--- config.mk ---
export PLATFORM = asap7
export DESIGN_NAME = adc_scan_sequencer_flat
export DESIGN_NICKNAME = d
export VERILOG_FILES = /design/src/rtl/adc_scan_sequencer_if.sv /design/src/rtl/adc_scan_sequencer.sv /design/src/flat_wrapper.sv
export SDC_FILE = /design/constraint.sdc
export NUM_CORES = 1
export LEC_CHECK = 0
export ABC_AREA = 1
export BUFFER_PORTS_ARGS = -buffer_cell BUFx2_ASAP7_75t_R
export CELL_PAD_IN_SITES_DETAIL_PLACEMENT = 1
export CELL_PAD_IN_SITES_GLOBAL_PLACEMENT = 1
export CORE_ASPECT_RATIO = 0.5
export CORE_UTILIZATION = 45
export CORNER = BC
export DETAILED_ROUTE_END_ITERATION = 12
export PLACE_DENSITY = 0.84
export REMOVE_ABC_BUFFERS = 1
export SKIP_LAST_GASP = 1
export SYNTH_ARGS = -nofsm -noshare
export SYNTH_HDL_FRONTEND = slang
export SYNTH_SLANG_ARGS = --single-unit
--- constraint.sdc ---
# times in ps, capacitances in fF
create_clock -name ck -period 528 [get_ports ck]
set_input_delay 52.8 -clock ck [delete_from_list [all_inputs] [get_ports ck]]
set_output_delay 52.8 -clock ck [all_outputs]
set_load 0.5 [all_outputs]
--- src/rtl/adc_scan_sequencer_if.sv ---
// Request/result and converter-side signals of the ADC scan sequencer.
interface adc_scan_sequencer_if #(
   parameter int N_CH  = 4,
   parameter int CH_W  = 2,
   parameter int CNT_W = 12
);
   logic [N_CH-1:0]  req;
   logic             ld;
   logic [CNT_W-1:0] count;
   logic             inicio;
   logic [CH_W-1:0]  ch_sel;
   logic             busy;
   logic             res_valid;
   logic [CH_W-1:0]  res_ch;
   logic [CNT_W-1:0] res_data;
   logic             res_err;
   logic [N_CH-1:0]  ack;

   modport slave (
      input  req, ld, count,
      output inicio, ch_sel, busy, res_valid, res_ch, res_data, res_err, ack
   );

   modport master (
      output req, ld, count,
      input  inicio, ch_sel, busy, res_valid, res_ch, res_data, res_err, ack
   );
endinterface

--- src/rtl/adc_scan_sequencer.sv ---
// Round-robin scheduler sharing one dual-slope converter across N_CH channels:
// select mux, settle, pulse inicio, wait for the ld rising edge (or time out),
// then report the tagged result and ack the requester. All outputs registered.
// The interface instance must be built with the same N_CH/CH_W/CNT_W values.
module adc_scan_sequencer #(
   parameter int N_CH       = 4,
   parameter int CH_W       = 2,
   parameter int CNT_W      = 12,
   parameter int SETTLE_CYC = 4,
   parameter int TIMEOUT    = 8192
) (
   input logic                 ck,
   input logic                 rst,
   adc_scan_sequencer_if.slave bus
);

   localparam int SW = (SETTLE_CYC > 1) ? $clog2(SETTLE_CYC) : 1;
   localparam int WW = $clog2(TIMEOUT);

   typedef enum logic [2:0] {
      S_IDLE,
      S_SETTLE,
      S_START,
      S_WAIT,
      S_DONE
   } state_e;

   state_e           state_q, state_d;
   logic [CH_W-1:0]  ch_sel_q, ch_sel_d;
   logic [CH_W-1:0]  rr_q, rr_d;
   logic [SW-1:0]    scnt_q, scnt_d;
   logic [WW-1:0]    wcnt_q, wcnt_d;
   logic             ld_q;
   logic             inicio_q, inicio_d;
   logic             busy_q, busy_d;
   logic             res_valid_q, res_valid_d;
   logic [CH_W-1:0]  res_ch_q, res_ch_d;
   logic [CNT_W-1:0] res_data_q, res_data_d;
   logic             res_err_q, res_err_d;
   logic [N_CH-1:0]  ack_q, ack_d;

   logic [CH_W-1:0]  grant;
   logic [CH_W-1:0]  idx;
   logic             found;
   logic             ld_rise;

   assign ld_rise = bus.ld & ~ld_q;

   // Round-robin arbiter: first requesting channel at or above rr_q, wrapping.
   always_comb begin
      grant = rr_q;
      idx   = '0;
      found = 1'b0;
      for (int unsigned i = 0; i < N_CH; i++) begin
         idx = rr_q + CH_W'(i);
         if (!found && bus.req[idx]) begin
            found = 1'b1;
            grant = idx;
         end
      end
   end

   // Next-state and registered-output logic; outputs are computed for the
   // state being entered so they line up with it cycle for cycle.
   always_comb begin
      state_d     = state_q;
      ch_sel_d    = ch_sel_q;
      rr_d        = rr_q;
      scnt_d      = scnt_q;
      wcnt_d      = wcnt_q;
      inicio_d    = 1'b0;
      res_valid_d = 1'b0;
      res_ch_d    = res_ch_q;
      res_data_d  = res_data_q;
      res_err_d   = res_err_q;
      ack_d       = '0;
      case (state_q)
         S_IDLE: begin
            if (|bus.req) begin
               ch_sel_d = grant;
               scnt_d   = '0;
               state_d  = S_SETTLE;
            end
         end
         S_SETTLE: begin
            if (scnt_q == SW'(SETTLE_CYC - 1)) begin
               inicio_d = 1'b1;
               state_d  = S_START;
            end else begin
               scnt_d = scnt_q + 1'b1;
            end
         end
         S_START: begin
            wcnt_d  = '0;
            state_d = S_WAIT;
         end
         S_WAIT: begin
            // The edge is tested first so it wins over a same-cycle timeout.
            if (ld_rise) begin
               res_data_d = bus.count;
               res_err_d  = 1'b0;
               state_d    = S_DONE;
            end else if (wcnt_q == WW'(TIMEOUT - 1)) begin
               res_data_d = '0;
               res_err_d  = 1'b1;
               state_d    = S_DONE;
            end else begin
               wcnt_d = wcnt_q + 1'b1;
            end
            if (state_d == S_DONE) begin
               res_valid_d = 1'b1;
               res_ch_d    = ch_sel_q;
               ack_d       = N_CH'(1) << ch_sel_q;
            end
         end
         S_DONE: begin
            rr_d    = ch_sel_q + 1'b1;
            state_d = S_IDLE;
         end
         default: state_d = S_IDLE;
      endcase
      busy_d = (state_d != S_IDLE);
   end

   // State and output registers with synchronous reset.
   always_ff @(posedge ck) begin
      if (rst) begin
         state_q     <= S_IDLE;
         ch_sel_q    <= '0;
         rr_q        <= '0;
         scnt_q      <= '0;
         wcnt_q      <= '0;
         ld_q        <= 1'b0;
         inicio_q    <= 1'b0;
         busy_q      <= 1'b0;
         res_valid_q <= 1'b0;
         res_ch_q    <= '0;
         res_data_q  <= '0;
         res_err_q   <= 1'b0;
         ack_q       <= '0;
      end else begin
         state_q     <= state_d;
         ch_sel_q    <= ch_sel_d;
         rr_q        <= rr_d;
         scnt_q      <= scnt_d;
         wcnt_q      <= wcnt_d;
         ld_q        <= bus.ld;
         inicio_q    <= inicio_d;
         busy_q      <= busy_d;
         res_valid_q <= res_valid_d;
         res_ch_q    <= res_ch_d;
         res_data_q  <= res_data_d;
         res_err_q   <= res_err_d;
         ack_q       <= ack_d;
      end
   end

   assign bus.inicio    = inicio_q;
   assign bus.ch_sel    = ch_sel_q;
   assign bus.busy      = busy_q;
   assign bus.res_valid = res_valid_q;
   assign bus.res_ch    = res_ch_q;
   assign bus.res_data  = res_data_q;
   assign bus.res_err   = res_err_q;
   assign bus.ack       = ack_q;

endmodule

--- src/flat_wrapper.sv ---
// flat-port wrapper written by rule: the top's interface ports become plain ports
module adc_scan_sequencer_flat 
#(
   parameter int N_CH       = 4,
   parameter int CH_W       = 2,
   parameter int CNT_W      = 12,
   parameter int SETTLE_CYC = 4,
   parameter int TIMEOUT    = 8192
)
  (ck, rst, bus_req, bus_ld, bus_count, bus_inicio, bus_ch_sel, bus_busy, bus_res_valid, bus_res_ch, bus_res_data, bus_res_err, bus_ack);
  adc_scan_sequencer_if #(.N_CH(N_CH), .CH_W(CH_W), .CNT_W(CNT_W)) bus_i ();
  input logic ck;
  input logic rst;
  input wire logic [$bits(bus_i.req)-1:0] bus_req;
  input wire logic [$bits(bus_i.ld)-1:0] bus_ld;
  input wire logic [$bits(bus_i.count)-1:0] bus_count;
  output wire logic [$bits(bus_i.inicio)-1:0] bus_inicio;
  output wire logic [$bits(bus_i.ch_sel)-1:0] bus_ch_sel;
  output wire logic [$bits(bus_i.busy)-1:0] bus_busy;
  output wire logic [$bits(bus_i.res_valid)-1:0] bus_res_valid;
  output wire logic [$bits(bus_i.res_ch)-1:0] bus_res_ch;
  output wire logic [$bits(bus_i.res_data)-1:0] bus_res_data;
  output wire logic [$bits(bus_i.res_err)-1:0] bus_res_err;
  output wire logic [$bits(bus_i.ack)-1:0] bus_ack;
  assign bus_i.req = bus_req;
  assign bus_i.ld = bus_ld;
  assign bus_i.count = bus_count;
  assign bus_inicio = bus_i.inicio;
  assign bus_ch_sel = bus_i.ch_sel;
  assign bus_busy = bus_i.busy;
  assign bus_res_valid = bus_i.res_valid;
  assign bus_res_ch = bus_i.res_ch;
  assign bus_res_data = bus_i.res_data;
  assign bus_res_err = bus_i.res_err;
  assign bus_ack = bus_i.ack;
  adc_scan_sequencer #(.N_CH(N_CH), .CH_W(CH_W), .CNT_W(CNT_W), .SETTLE_CYC(SETTLE_CYC), .TIMEOUT(TIMEOUT)) u_core (.ck(ck), .rst(rst), .bus(bus_i));
endmodule
==> results of run 1 <==
path summary, 6_finish.rpt:
path	startpoint	end	slack, ps	depth (start not counted)
worst min-delay path	bus_ld	u_core.ld_q	22	2
worst max register to register	u_core.wcnt_q[0]	u_core.wcnt_q[11]	263	9
worst max-delay path	u_core.wcnt_q[0]	u_core.wcnt_q[11]	263	9
worst min register to register	u_core.wcnt_q[12]	u_core.wcnt_q[12]	36	1
cell families after synthesis:
group / count (synthesis) / synth area share, %
AO/OA/AOI/OAI: 77 / 24.8
XOR/XNOR: 4 / 1.82
buffers and inverters: 67 / 9.97
flip-flops: 45 / 37.2
AND/OR/NAND/NOR: 99 / 26.2
report_power, final:
| group | internal [mW] | switching, mW | total (mW) |
|---|---|---|---|
| clock | 0.0366 | 0.0413 | 0.0779 |
| sequential | 0.130 | 0.00207 | 0.132 |
| combinational | 0.0111 | 0.0144 | 0.0255 |
| total | 0.177 | 0.0577 | 0.235 |
state kept, by name, indices dropped and copies added (netlist names):
signal and flops:
u_core.wcnt_q 13, u_core.bus.res_data 12, u_core.bus.ack 4, u_core.state_q 3, u_core.bus.ch_sel 2, u_core.bus.res_ch 2
u_core.rr_q 2, u_core.scnt_q 2, u_core.bus.busy 1, u_core.bus.inicio 1, u_core.bus.res_err 1, u_core.bus.res_valid 1
u_core.ld_q 1
Yosys cell counts:
| cell type | count |
|---|---|
| OA21x2_ASAP7_75t_R | 9 |
| OAI21x1_ASAP7_75t_R | 17 |
| XOR2x2_ASAP7_75t_R | 2 |
| INVx1_ASAP7_75t_R | 52 |
| INVx4_ASAP7_75t_R | 1 |
| BUFx2_ASAP7_75t_R | 7 |
| AOI211x1_ASAP7_75t_R | 1 |
| AND2x2_ASAP7_75t_R | 10 |
| NAND3x1_ASAP7_75t_R | 1 |
| NAND2x1_ASAP7_75t_R | 23 |
| AOI21x1_ASAP7_75t_R | 16 |
| INVx3_ASAP7_75t_R | 2 |
| AND4x1_ASAP7_75t_R | 3 |
| BUFx4f_ASAP7_75t_R | 1 |
| NOR2x1_ASAP7_75t_R | 38 |
| OA211x2_ASAP7_75t_R | 4 |
| AOI22x1_ASAP7_75t_R | 12 |
| BUFx6f_ASAP7_75t_R | 1 |
| AND3x1_ASAP7_75t_R | 16 |
| BUFx3_ASAP7_75t_R | 2 |
| AND3x4_ASAP7_75t_R | 1 |
| AO21x1_ASAP7_75t_R | 18 |
| NOR2x2_ASAP7_75t_R | 4 |
| NOR3x1_ASAP7_75t_R | 1 |
| INVx2_ASAP7_75t_R | 1 |
| OR4x1_ASAP7_75t_R | 2 |
| XNOR2x2_ASAP7_75t_R | 2 |
| DFFHQNx1_ASAP7_75t_R | 45 |
critical path: cells and delay by family, from the launching register on:
family          cells  cell delay [ps]
buf+inv             2               32
simple gates        4               63
flops               1               52
compound gates      3              106
routing by layer:
metal | GRT usage (%) | wire (um) | part of all wire (%)
M7 | 0 | 0 | 0
M6 | 0 | 0 | 0
M5 | 2.13 | 22 | 3.6
M4 | 1.72 | 29 | 4.7
M3 | 13.9 | 308 | 50
M2 | 14.7 | 251 | 41
placed cells by master, fill, tap and decap left out, drive strengths merged:
master | netlist | routed
BUF | 11 | 48
OA21 | 9 | 9
AOI22 | 12 | 12
AO21 | 18 | 18
NAND3 | 1 | 1
NOR3 | 1 | 1
DFFHQN | 45 | 45
XNOR2 | 2 | 2
NAND2 | 23 | 23
INV | 56 | 57
AOI211 | 1 | 1
AND2 | 10 | 10
AOI21 | 16 | 16
OR4 | 2 | 2
NOR2 | 42 | 42
AND4 | 3 | 3
OAI21 | 17 | 17
XOR2 | 2 | 2
AND3 | 17 | 17
OA211 | 4 | 4
per-stage QoR:
| step | total power, mW | util (%) | hold WS, ps | cell area (um2) |
|---|---|---|---|---|
| final | 0.235 | 53.2 | 21.8 | 39.5 |
| after CTS | 0.236 | 53.2 | 21.8 | 39.5 |
| after floorplan | 0.154 | - | 35.1 | 34.3 |
| after global placement | 0.162 | 52.1 | 35.9 | 38.6 |
| after global routing | 0.241 | 53.2 | 20.3 | 39.5 |
| after detailed placement | 0.162 | 52.1 | 36.5 | 38.6 |
area by class of cell:
| cell class | count | area, um2 | area share, % |
|---|---|---|---|
| Clock inverter | 1 | 0.0729 | 0.185 |
| Timing Repair Buffer | 42 | 3.06 | 7.76 |
| Tap cell | 44 | 1.28 | 3.25 |
| Multi-Input combinational cell | 180 | 18.6 | 47.2 |
| Inverter | 56 | 2.57 | 6.50 |
| Sequential cell | 45 | 13.1 | 33.3 |
| Clock buffer | 6 | 0.744 | 1.88 |
==> flow_summary.json, run 1 <==
{
  "grt_setup_unrepaired": "false",
  "fin_crit_sh_pct": 50.2,
  "timing.critical_path.slowest_stage_cell": "OAI21x1_ASAP7_75t_R",
  "worst_slew_pin_slew_ps": 134,
  "yosys.area.top_type": "DFFHQNx1_ASAP7_75t_R",
  "max-slew-margin-rel_pct": 58.2,
  "io_buffer_count": 42,
  "layout_min_cycle_time_ps": 265,
  "wire_per_inst_um": 1.64,
  "leakage_nw": 24.6,
  "drc": 0,
  "total_via_count_in_the_routed_design": 2425,
  "io-pin-count": 43,
  "clock_tree.htree_level_count": 2,
  "setup_violations": 0,
  "detailed_place_hpwl_um": 489,
  "cp_max_fo": 18,
  "finalNonFillerCells": 374,
  "drt_first_iter_violations": 14,
  "setup.worst_path.end_class": "flip-flop",
  "synthesis.area_per_instance_um2": 0.121,
  "start_kind": "flip-flop",
  "area.growth.synth_to_final_pct": 12.0,
  "ys_seq_elements": 45,
  "cts_repair_resize_count": 0,
  "critPathArrivalTime_ps": 300,
  "hold_viol_final": 0,
  "placedCellCount": 367,
  "critical_path_class": "reg2reg",
  "ys_warn_count": 1,
  "required_arrival_time_at_the_worst_endpoint_ps": 563,
  "final.fill_count": 558,
  "finalWorstSetupSlack_ps": 263,
  "net_count_of_the_finished_layout": 349,
  "clkTransAtPathRegs_ps": 19,
  "classification_of_the_worst_slack_hold_path": "in2reg",
  "place_congestion": 0.510,
  "finalWirelength_um": 613,
  "floorplan.die_area_um2": 120,
  "outcome": "finished, final reports clean",
  "clk-insertion-delay-late_ps": 42,
  "initial_core_util_pct": 47.6,
  "power_per_cell_area_mw_per_mm2": 5960,
  "cpMostUsedCell": "NOR2x2_ASAP7_75t_R",
  "maxClockFrequency_ghz": 3.77,
  "timing.clock.skew_ps": 2.27,
  "syn_inst": 292,
  "post_drt_via_cell_ratio": 6.48,
  "antenna_cells_inserted": 0,
  "grt_pass1_vias": 2460,
  "post-cts-setup-buffers": 0,
  "grt_first_pass_wirelength_um": 1070,
  "cp_cell_sequence": "NOR2x2 -> AND3x4 -> INVx3 -> NOR2x2 -> AOI21x1 -> OAI21x1 -> INVx4 -> AO21x1 -> NOR2x2",
  "crit_path_max_incr_delay_ps": 61,
  "yosys-top-cells-area": "DFFHQNx1_ASAP7_75t_R (37%), NOR2x1_ASAP7_75t_R (9.4%), INVx1_ASAP7_75t_R (6.5%)",
  "netlist_area_um2": 35.2,
  "ant_nets": 0,
  "cts_buffer_depth": 2,
  "die_height_um": 8.26,
  "pin_count_of_the_biggest_net_entering_global_routing": 24,
  "synth_seq_area_share_pct": 37.2,
  "tritoncts": "done",
  "maxCapViolCount": 0,
  "numCtsBuffers": 5,
  "tritoncts_num_sinks": 45,
  "firstDrtPassIters": 2,
  "dp_worst_setup_slack_ps": 260,
  "totalNegativeSetupSlack_ps": 0,
  "synth_cell_types": 28,
  "cts_root_buf": "BUFx4_ASAP7_75t_R",
  "fp-row-count": 22,
  "yosys.area.top_type_share_pct": 37.2,
  "grt_overflow_total": 0,
  "cts_hold_repair.buffers": 0,
  "floorplan.core_area_um2": 74.1,
  "die_width_um": 14.5,
  "drive_above_1_share_pct": 25.8,
  "ir_worst_vdd_uv": 2010,
  "timing_max_transition_violations_final": 0,
  "groute.usage.overall_pct": 6.69
}
Note: power is estimated with default switching activity, not from simulation.
==> run 2: changes to the inputs <==
--- a/config.mk
+++ b/config.mk
@@ -10,10 +10,10 @@
 export CELL_PAD_IN_SITES_DETAIL_PLACEMENT = 1
 export CELL_PAD_IN_SITES_GLOBAL_PLACEMENT = 1
 export CORE_ASPECT_RATIO = 0.5
-export CORE_UTILIZATION = 45
+export CORE_UTILIZATION = 44
 export CORNER = BC
 export DETAILED_ROUTE_END_ITERATION = 12
-export PLACE_DENSITY = 0.84
+export PLACE_DENSITY = 0.83
 export REMOVE_ABC_BUFFERS = 1
 export SKIP_LAST_GASP = 1
 export SYNTH_ARGS = -nofsm -noshare
==> constraint.sdc (replaced) <==
# times in ps, capacitances in fF
create_clock -name ck -period 280 [get_ports ck]
set_input_delay 28 -clock ck [delete_from_list [all_inputs] [get_ports ck]]
set_output_delay 28 -clock ck [all_outputs]
set_load 0.5 [all_outputs]
==> run 2 against run 1 <==
Against the previous run:
- critical path depth unchanged
- clock skew is 0.87 ps higher
- combinational power increased by 110%
- die area increased by 1.8%
- fmax is 12% higher
- register-to-register slack lost 220 ps
- sequential cell count unchanged
- clock power increased to 2.9 times the previous value
- cell area up 5.4%
- critical endpoint unchanged
- largest power group unchanged
==> flow_summary.json, run 2 (synthesis gave the netlist of run 1 again) <==
{
  "commonest_non_fill_non_tap_cell_in_the_layout": "BUFx2_ASAP7_75t_R",
  "cp_cell_sequence": "NOR2x2 -> AND3x4 -> INVx3 -> NOR2x2 -> AOI21x1 -> OAI21x1 -> INVx4 -> AO21x1 -> NOR2x2",
  "leakage_nw": 26.6,
  "tritoncts": "done",
  "timing_max_transition_violations_final": 0,
  "place_congestion": 0.526,
  "maxCapViolCount": 0,
  "grt_pass1_vias": 2561,
  "antenna_cells_inserted": 0,
  "cts_buffer_depth": 2,
  "fp-row-count": 23,
  "fin_area_um2": 41.6,
  "start_kind": "flip-flop",
  "power_per_cell_area_mw_per_mm2": 12700,
  "fin_crit_sh_pct": 84.6,
  "final_cell_mix": "BUFx2_ASAP7_75t_R (56), INVx1_ASAP7_75t_R (52), DFFHQNx1_ASAP7_75t_R (45), NOR2x1_ASAP7_75t_R (38), NAND2x1_ASAP7_75t_R (23)",
  "cpMostUsedCell": "NOR2x2_ASAP7_75t_R",
  "grt_setup_unrepaired": "false",
  "pin_count_of_the_biggest_net_entering_global_routing": 23,
  "regMostFlops": "u_core.wcnt_q",
  "crit_path_max_incr_delay_ps": 53,
  "clk-insertion-delay-late_ps": 43,
  "setup.worst_path.end_class": "flip-flop",
  "path_buf_inv": 2,
  "io-pin-count": 43,
  "io_buffer_count": 42,
  "groute.usage.overall_pct": 6.96,
  "critPathArrivalTime_ps": 272,
  "drt_first_iter_violations": 22,
  "grt_overflow_total": 0,
  "cpLargestDelayFamily": "compound AO/OA/AOI/OAI gates",
  "maxClockFrequency_ghz": 4.22,
  "finalNonFillerCells": 395,
  "firstDrtPassIters": 3,
  "detailed_place_hpwl_um": 528,
  "max-slew-margin-rel_pct": 61.8,
  "groute.layer.m3.usage_pct": 15.3,
  "wire_per_inst_um": 1.66,
  "placedCellCount": 374,
  "numCtsBuffers": 5,
  "layout_min_cycle_time_ps": 237,
  "net_count_of_the_finished_layout": 367,
  "finalWorstSetupSlack_ps": 43.1,
  "ir_worst_vdd_uv": 5260,
  "setup_violations": 0,
  "outcome": "finished, final reports clean",
  "global_route_m4_utilization_pct": 1.63,
  "ant_nets": 0,
  "finalWirelength_um": 656,
  "post_drt_via_cell_ratio": 6.16,
  "required_arrival_time_at_the_worst_endpoint_ps": 315,
  "tritoncts_num_sinks": 45,
  "die_height_um": 8.33,
  "total_via_count_in_the_routed_design": 2432,
  "drc": 0,
  "classification_of_the_worst_slack_hold_path": "in2reg",
  "drive_above_1_share_pct": 29.8,
  "detailed_place.area_um2": 39.2,
  "critical_path_class": "reg2reg",
  "worst_slew_pin_slew_ps": 122,
  "initial_core_util_pct": 45.1,
  "timing.critical_path.slowest_stage_cell": "DFFHQNx1_ASAP7_75t_R",
  "grt_first_pass_wirelength_um": 1110,
  "cp_max_fo": 10,
  "totalNegativeSetupSlack_ps": 0,
  "cts_root_buf": "BUFx4_ASAP7_75t_R",
  "hold_viol_final": 0,
  "dp_worst_setup_slack_ps": 44.2,
  "largest_reg_flops": 13,
  "m2_usage_pct": 14.3,
  "top_usage_layer": "M3",
  "area.growth.synth_to_final_pct": 18.0,
  "floorplan.die_area_um2": 122,
  "clkTransAtPathRegs_ps": 21,
  "clock_tree.htree_level_count": 2,
  "timing.clock.skew_ps": 3.14,
  "die_width_um": 14.7,
  "floorplan.core_area_um2": 78.1,
  "cts_repair_resize_count": 0
}
## run 2: path summary, 6_finish.rpt
| check | startpoint | endpoint | slack, ps | cells past startpoint |
|---|---|---|---|---|
| setup / recovery | u_core.wcnt_q[0] | u_core.wcnt_q[11] | 43 | 9 |
| hold / removal | bus_ld | u_core.ld_q | 8 | 3 |
| setup reg to reg | u_core.wcnt_q[0] | u_core.wcnt_q[11] | 43 | 9 |
| hold reg to reg | u_core.wcnt_q[12] | u_core.wcnt_q[12] | 37 | 1 |
## run 2: timing repair
| action | CTS | global route |
|---|---|---|
| endpoints found under the setup margin | 0 | 0 |
| setup buffers | 0 | 0 |
| hold buffers | 13 | 0 |
| hold endpoints to repair | 13 | 0 |
## run 2: routing by layer
metal | part of all wire (%) | routed length, um | vias up
M7 | 0 | 0 | -
M1 | - | - | 1043
M3 | 51 | 337 | 80
M2 | 40 | 261 | 1277
M5 | 4.0 | 26 | 0
M4 | 4.6 | 30 | 32
M6 | 0 | 0 | 0
## run 2: cell type report
class | instances | area, um2
clock buffers | 8 | 1.46
multi-input cells | 180 | 18.6
flip-flops and latches | 45 | 13.1
repair buffers | 60 | 4.51
fillers | 575 | 36.5
inverters | 56 | 2.57
well taps | 46 | 1.34
## run 2: stage by stage
step / hold WS [ps] / power (mW) / util (%)
floorplan: 22.7 / 0.291 / -
global placement: 36.0 / 0.306 / 50.2
detailed placement: 36.3 / 0.307 / 50.2
CTS: 7.70 / 0.529 / 53.2
global route: 7.35 / 0.536 / 53.2
finish: 7.86 / 0.527 / 53.2
## run 2: worst min-delay path, stage by stage
cell and delay (ps):
BUFx2_ASAP7_75t_R 10, BUFx2_ASAP7_75t_R 13, AND2x2_ASAP7_75t_R 13
## run 2: where the power goes
part	switching (mW)	internal, mW	total [mW]
clock	0.0839	0.142	0.226
combinational	0.0301	0.0246	0.0547
sequential	0.00245	0.244	0.246
==> run 3: changes to the inputs <==
==> constraint.sdc (replaced) <==
# times in ps, capacitances in fF
create_clock -name ck -period 241 [get_ports ck]
set_input_delay 24.1 -clock ck [delete_from_list [all_inputs] [get_ports ck]]
set_output_delay 24.1 -clock ck [all_outputs]
set_load 0.5 [all_outputs]
==> run 3 against run 2 <==
Against the previous run:
- clock skew shrank 0.50 ps
- combinational power increased by 16%
- fmax grew 7.0%
- core utilization fell by 0.37 points
- largest power group unchanged
==> flow_summary.json, run 3 (synthesis gave the netlist of run 1 again) <==
{
  "grt_first_pass_wirelength_um": 1110,
  "die_width_um": 14.7,
  "io-pin-count": 43,
  "post_drt_via_cell_ratio": 6.28,
  "required_arrival_time_at_the_worst_endpoint_ps": 275,
  "drive_above_1_share_pct": 30.4,
  "max-slew-margin-rel_pct": 80.9,
  "timing_max_transition_violations_final": 0,
  "classification_of_the_worst_slack_hold_path": "in2reg",
  "commonest_non_fill_non_tap_cell_in_the_layout": "BUFx2_ASAP7_75t_R",
  "clkTransAtPathRegs_ps": 20,
  "finalWorstSetupSlack_ps": 19.6,
  "setup_violations": 0,
  "largest_reg_flops": 13,
  "critPathArrivalTime_ps": 255,
  "drc": 0,
  "dp_worst_setup_slack_ps": 19.6,
  "finalWirelength_um": 648,
  "fin_crit_sh_pct": 91.9,
  "grt_overflow_total": 0,
  "regMostFlops": "u_core.wcnt_q",
  "multi_input_comb_area_um2": 18.6,
  "cts_buffer_depth": 2,
  "final_core_utilization_pct": 52.9,
  "power_per_cell_area_mw_per_mm2": 13000,
  "cpMostUsedCell": "NOR2x2_ASAP7_75t_R",
  "cts_repair_resize_count": 0,
  "cts_root_buf": "BUFx4_ASAP7_75t_R",
  "net_count_of_the_finished_layout": 370,
  "numCtsBuffers": 5,
  "cp_cell_sequence": "NOR2x2 -> AND3x4 -> INVx3 -> NOR2x2 -> AOI21x1 -> NOR2x2 -> INVx2 -> AOI22x1 -> NOR2x1",
  "floorplan.die_area_um2": 122,
  "firstDrtPassIters": 2,
  "initial_core_util_pct": 45.1,
  "total_power_mw": 0.537,
  "timing.clock.skew_ps": 2.64,
  "floorplan.core_area_um2": 78.1,
  "final_cell_mix": "BUFx2_ASAP7_75t_R (55), INVx1_ASAP7_75t_R (52), DFFHQNx1_ASAP7_75t_R (45), NOR2x1_ASAP7_75t_R (38), NAND2x1_ASAP7_75t_R (23)",
  "ant_nets": 0,
  "sequential_cell_area_um2": 13.1,
  "timing.critical_path.slowest_stage_cell": "DFFHQNx1_ASAP7_75t_R",
  "io_buffer_count": 42,
  "worst_slew_pin_slew_ps": 61.0,
  "layout_min_cycle_time_ps": 221,
  "area.growth.synth_to_final_pct": 17.2,
  "crit_path_max_incr_delay_ps": 54,
  "clock_tree.htree_level_count": 2,
  "grt_pass1_vias": 2538,
  "maxClockFrequency_ghz": 4.52,
  "groute.usage.overall_pct": 6.92,
  "final.fill_count": 565,
  "clk-insertion-delay-late_ps": 43,
  "cp_max_fo": 13,
  "critical_path_class": "reg2reg",
  "tritoncts_num_sinks": 45,
  "total_via_count_in_the_routed_design": 2501,
  "wire_per_inst_um": 1.63,
  "drt_first_iter_violations": 26,
  "leakage_nw": 26.3,
  "setup.worst_path.end_class": "flip-flop",
  "hold_viol_final": 0,
  "fp-row-count": 23,
  "maxCapViolCount": 0,
  "die_height_um": 8.33,
  "pin_count_of_the_biggest_net_entering_global_routing": 23,
  "post-cts-setup-buffers": 0,
  "tritoncts": "done",
  "antenna_cells_inserted": 0,
  "outcome": "finished, final reports clean",
  "place_congestion": 0.517,
  "totalNegativeSetupSlack_ps": 0,
  "start_kind": "flip-flop",
  "cts_hold_repair.buffers": 13,
  "detailed_place_hpwl_um": 509,
  "ir_worst_vdd_uv": 3860,
  "grt_setup_unrepaired": "false"
}
==> run 3: through the flow <==
stage	instance area, um2	std cells	hold WS (ps)
4_1_cts	41.3	398	4.14
5_1_grt	41.3	398	4.28
2_1_floorplan	34.3	281	18.8
3_3_place_gp	39.4	377	35.9
6_report	41.3	398	4.92
3_5_place_dp	39.4	377	36.2
==> run 3: worst paths after layout <==
check,slack (ps),depth (start not counted),endpoint,start
setup reg to reg,20,9,u_core.bus.res_data[2],u_core.wcnt_q[0]
hold reg to reg,36,1,u_core.wcnt_q[12],u_core.wcnt_q[12]
hold / removal,5,3,u_core.ld_q,bus_ld
setup / recovery,20,9,u_core.bus.res_data[2],u_core.wcnt_q[0]
==> run 3: report_power, final <==
part	switching [mW]	internal, mW	leakage [nW]
sequential	0.00296	0.283	7.39
clock	0.0959	0.0913	0.777
combinational	0.0351	0.0285	18.1
total	0.134	0.403	26.3
==> run 3: final cells by class <==
| class | count | share of cell area (%) |
|---|---|---|
| Sequential cell | 45 | 31.8 |
| Timing Repair Buffer | 63 | 11.4 |
| Tap cell | 46 | 3.25 |
| Clock inverter | 1 | 0.247 |
| Multi-Input combinational cell | 180 | 45.0 |
| Clock buffer | 7 | 2.08 |
| Inverter | 56 | 6.21 |
==> run 3: worst max-delay path, delay by kind of cell, from the launching register on <==
family,cells,cell delay [ps]
simple gates,5,82
flops,1,54
buf+inv,2,36
compound gates,2,32
==> run 3: metal layers <==
layer	part of all wire (%)	vias to the layer above	routed length [um]	global-route usage, %
M2	40	1329	257	14.5
M6	0	0	0	0
M3	50	90	324	14.8
M4	5.9	33	38	1.82
M1	-	1049	-	-
M7	0	-	0	0
M5	4.2	0	27	2.53
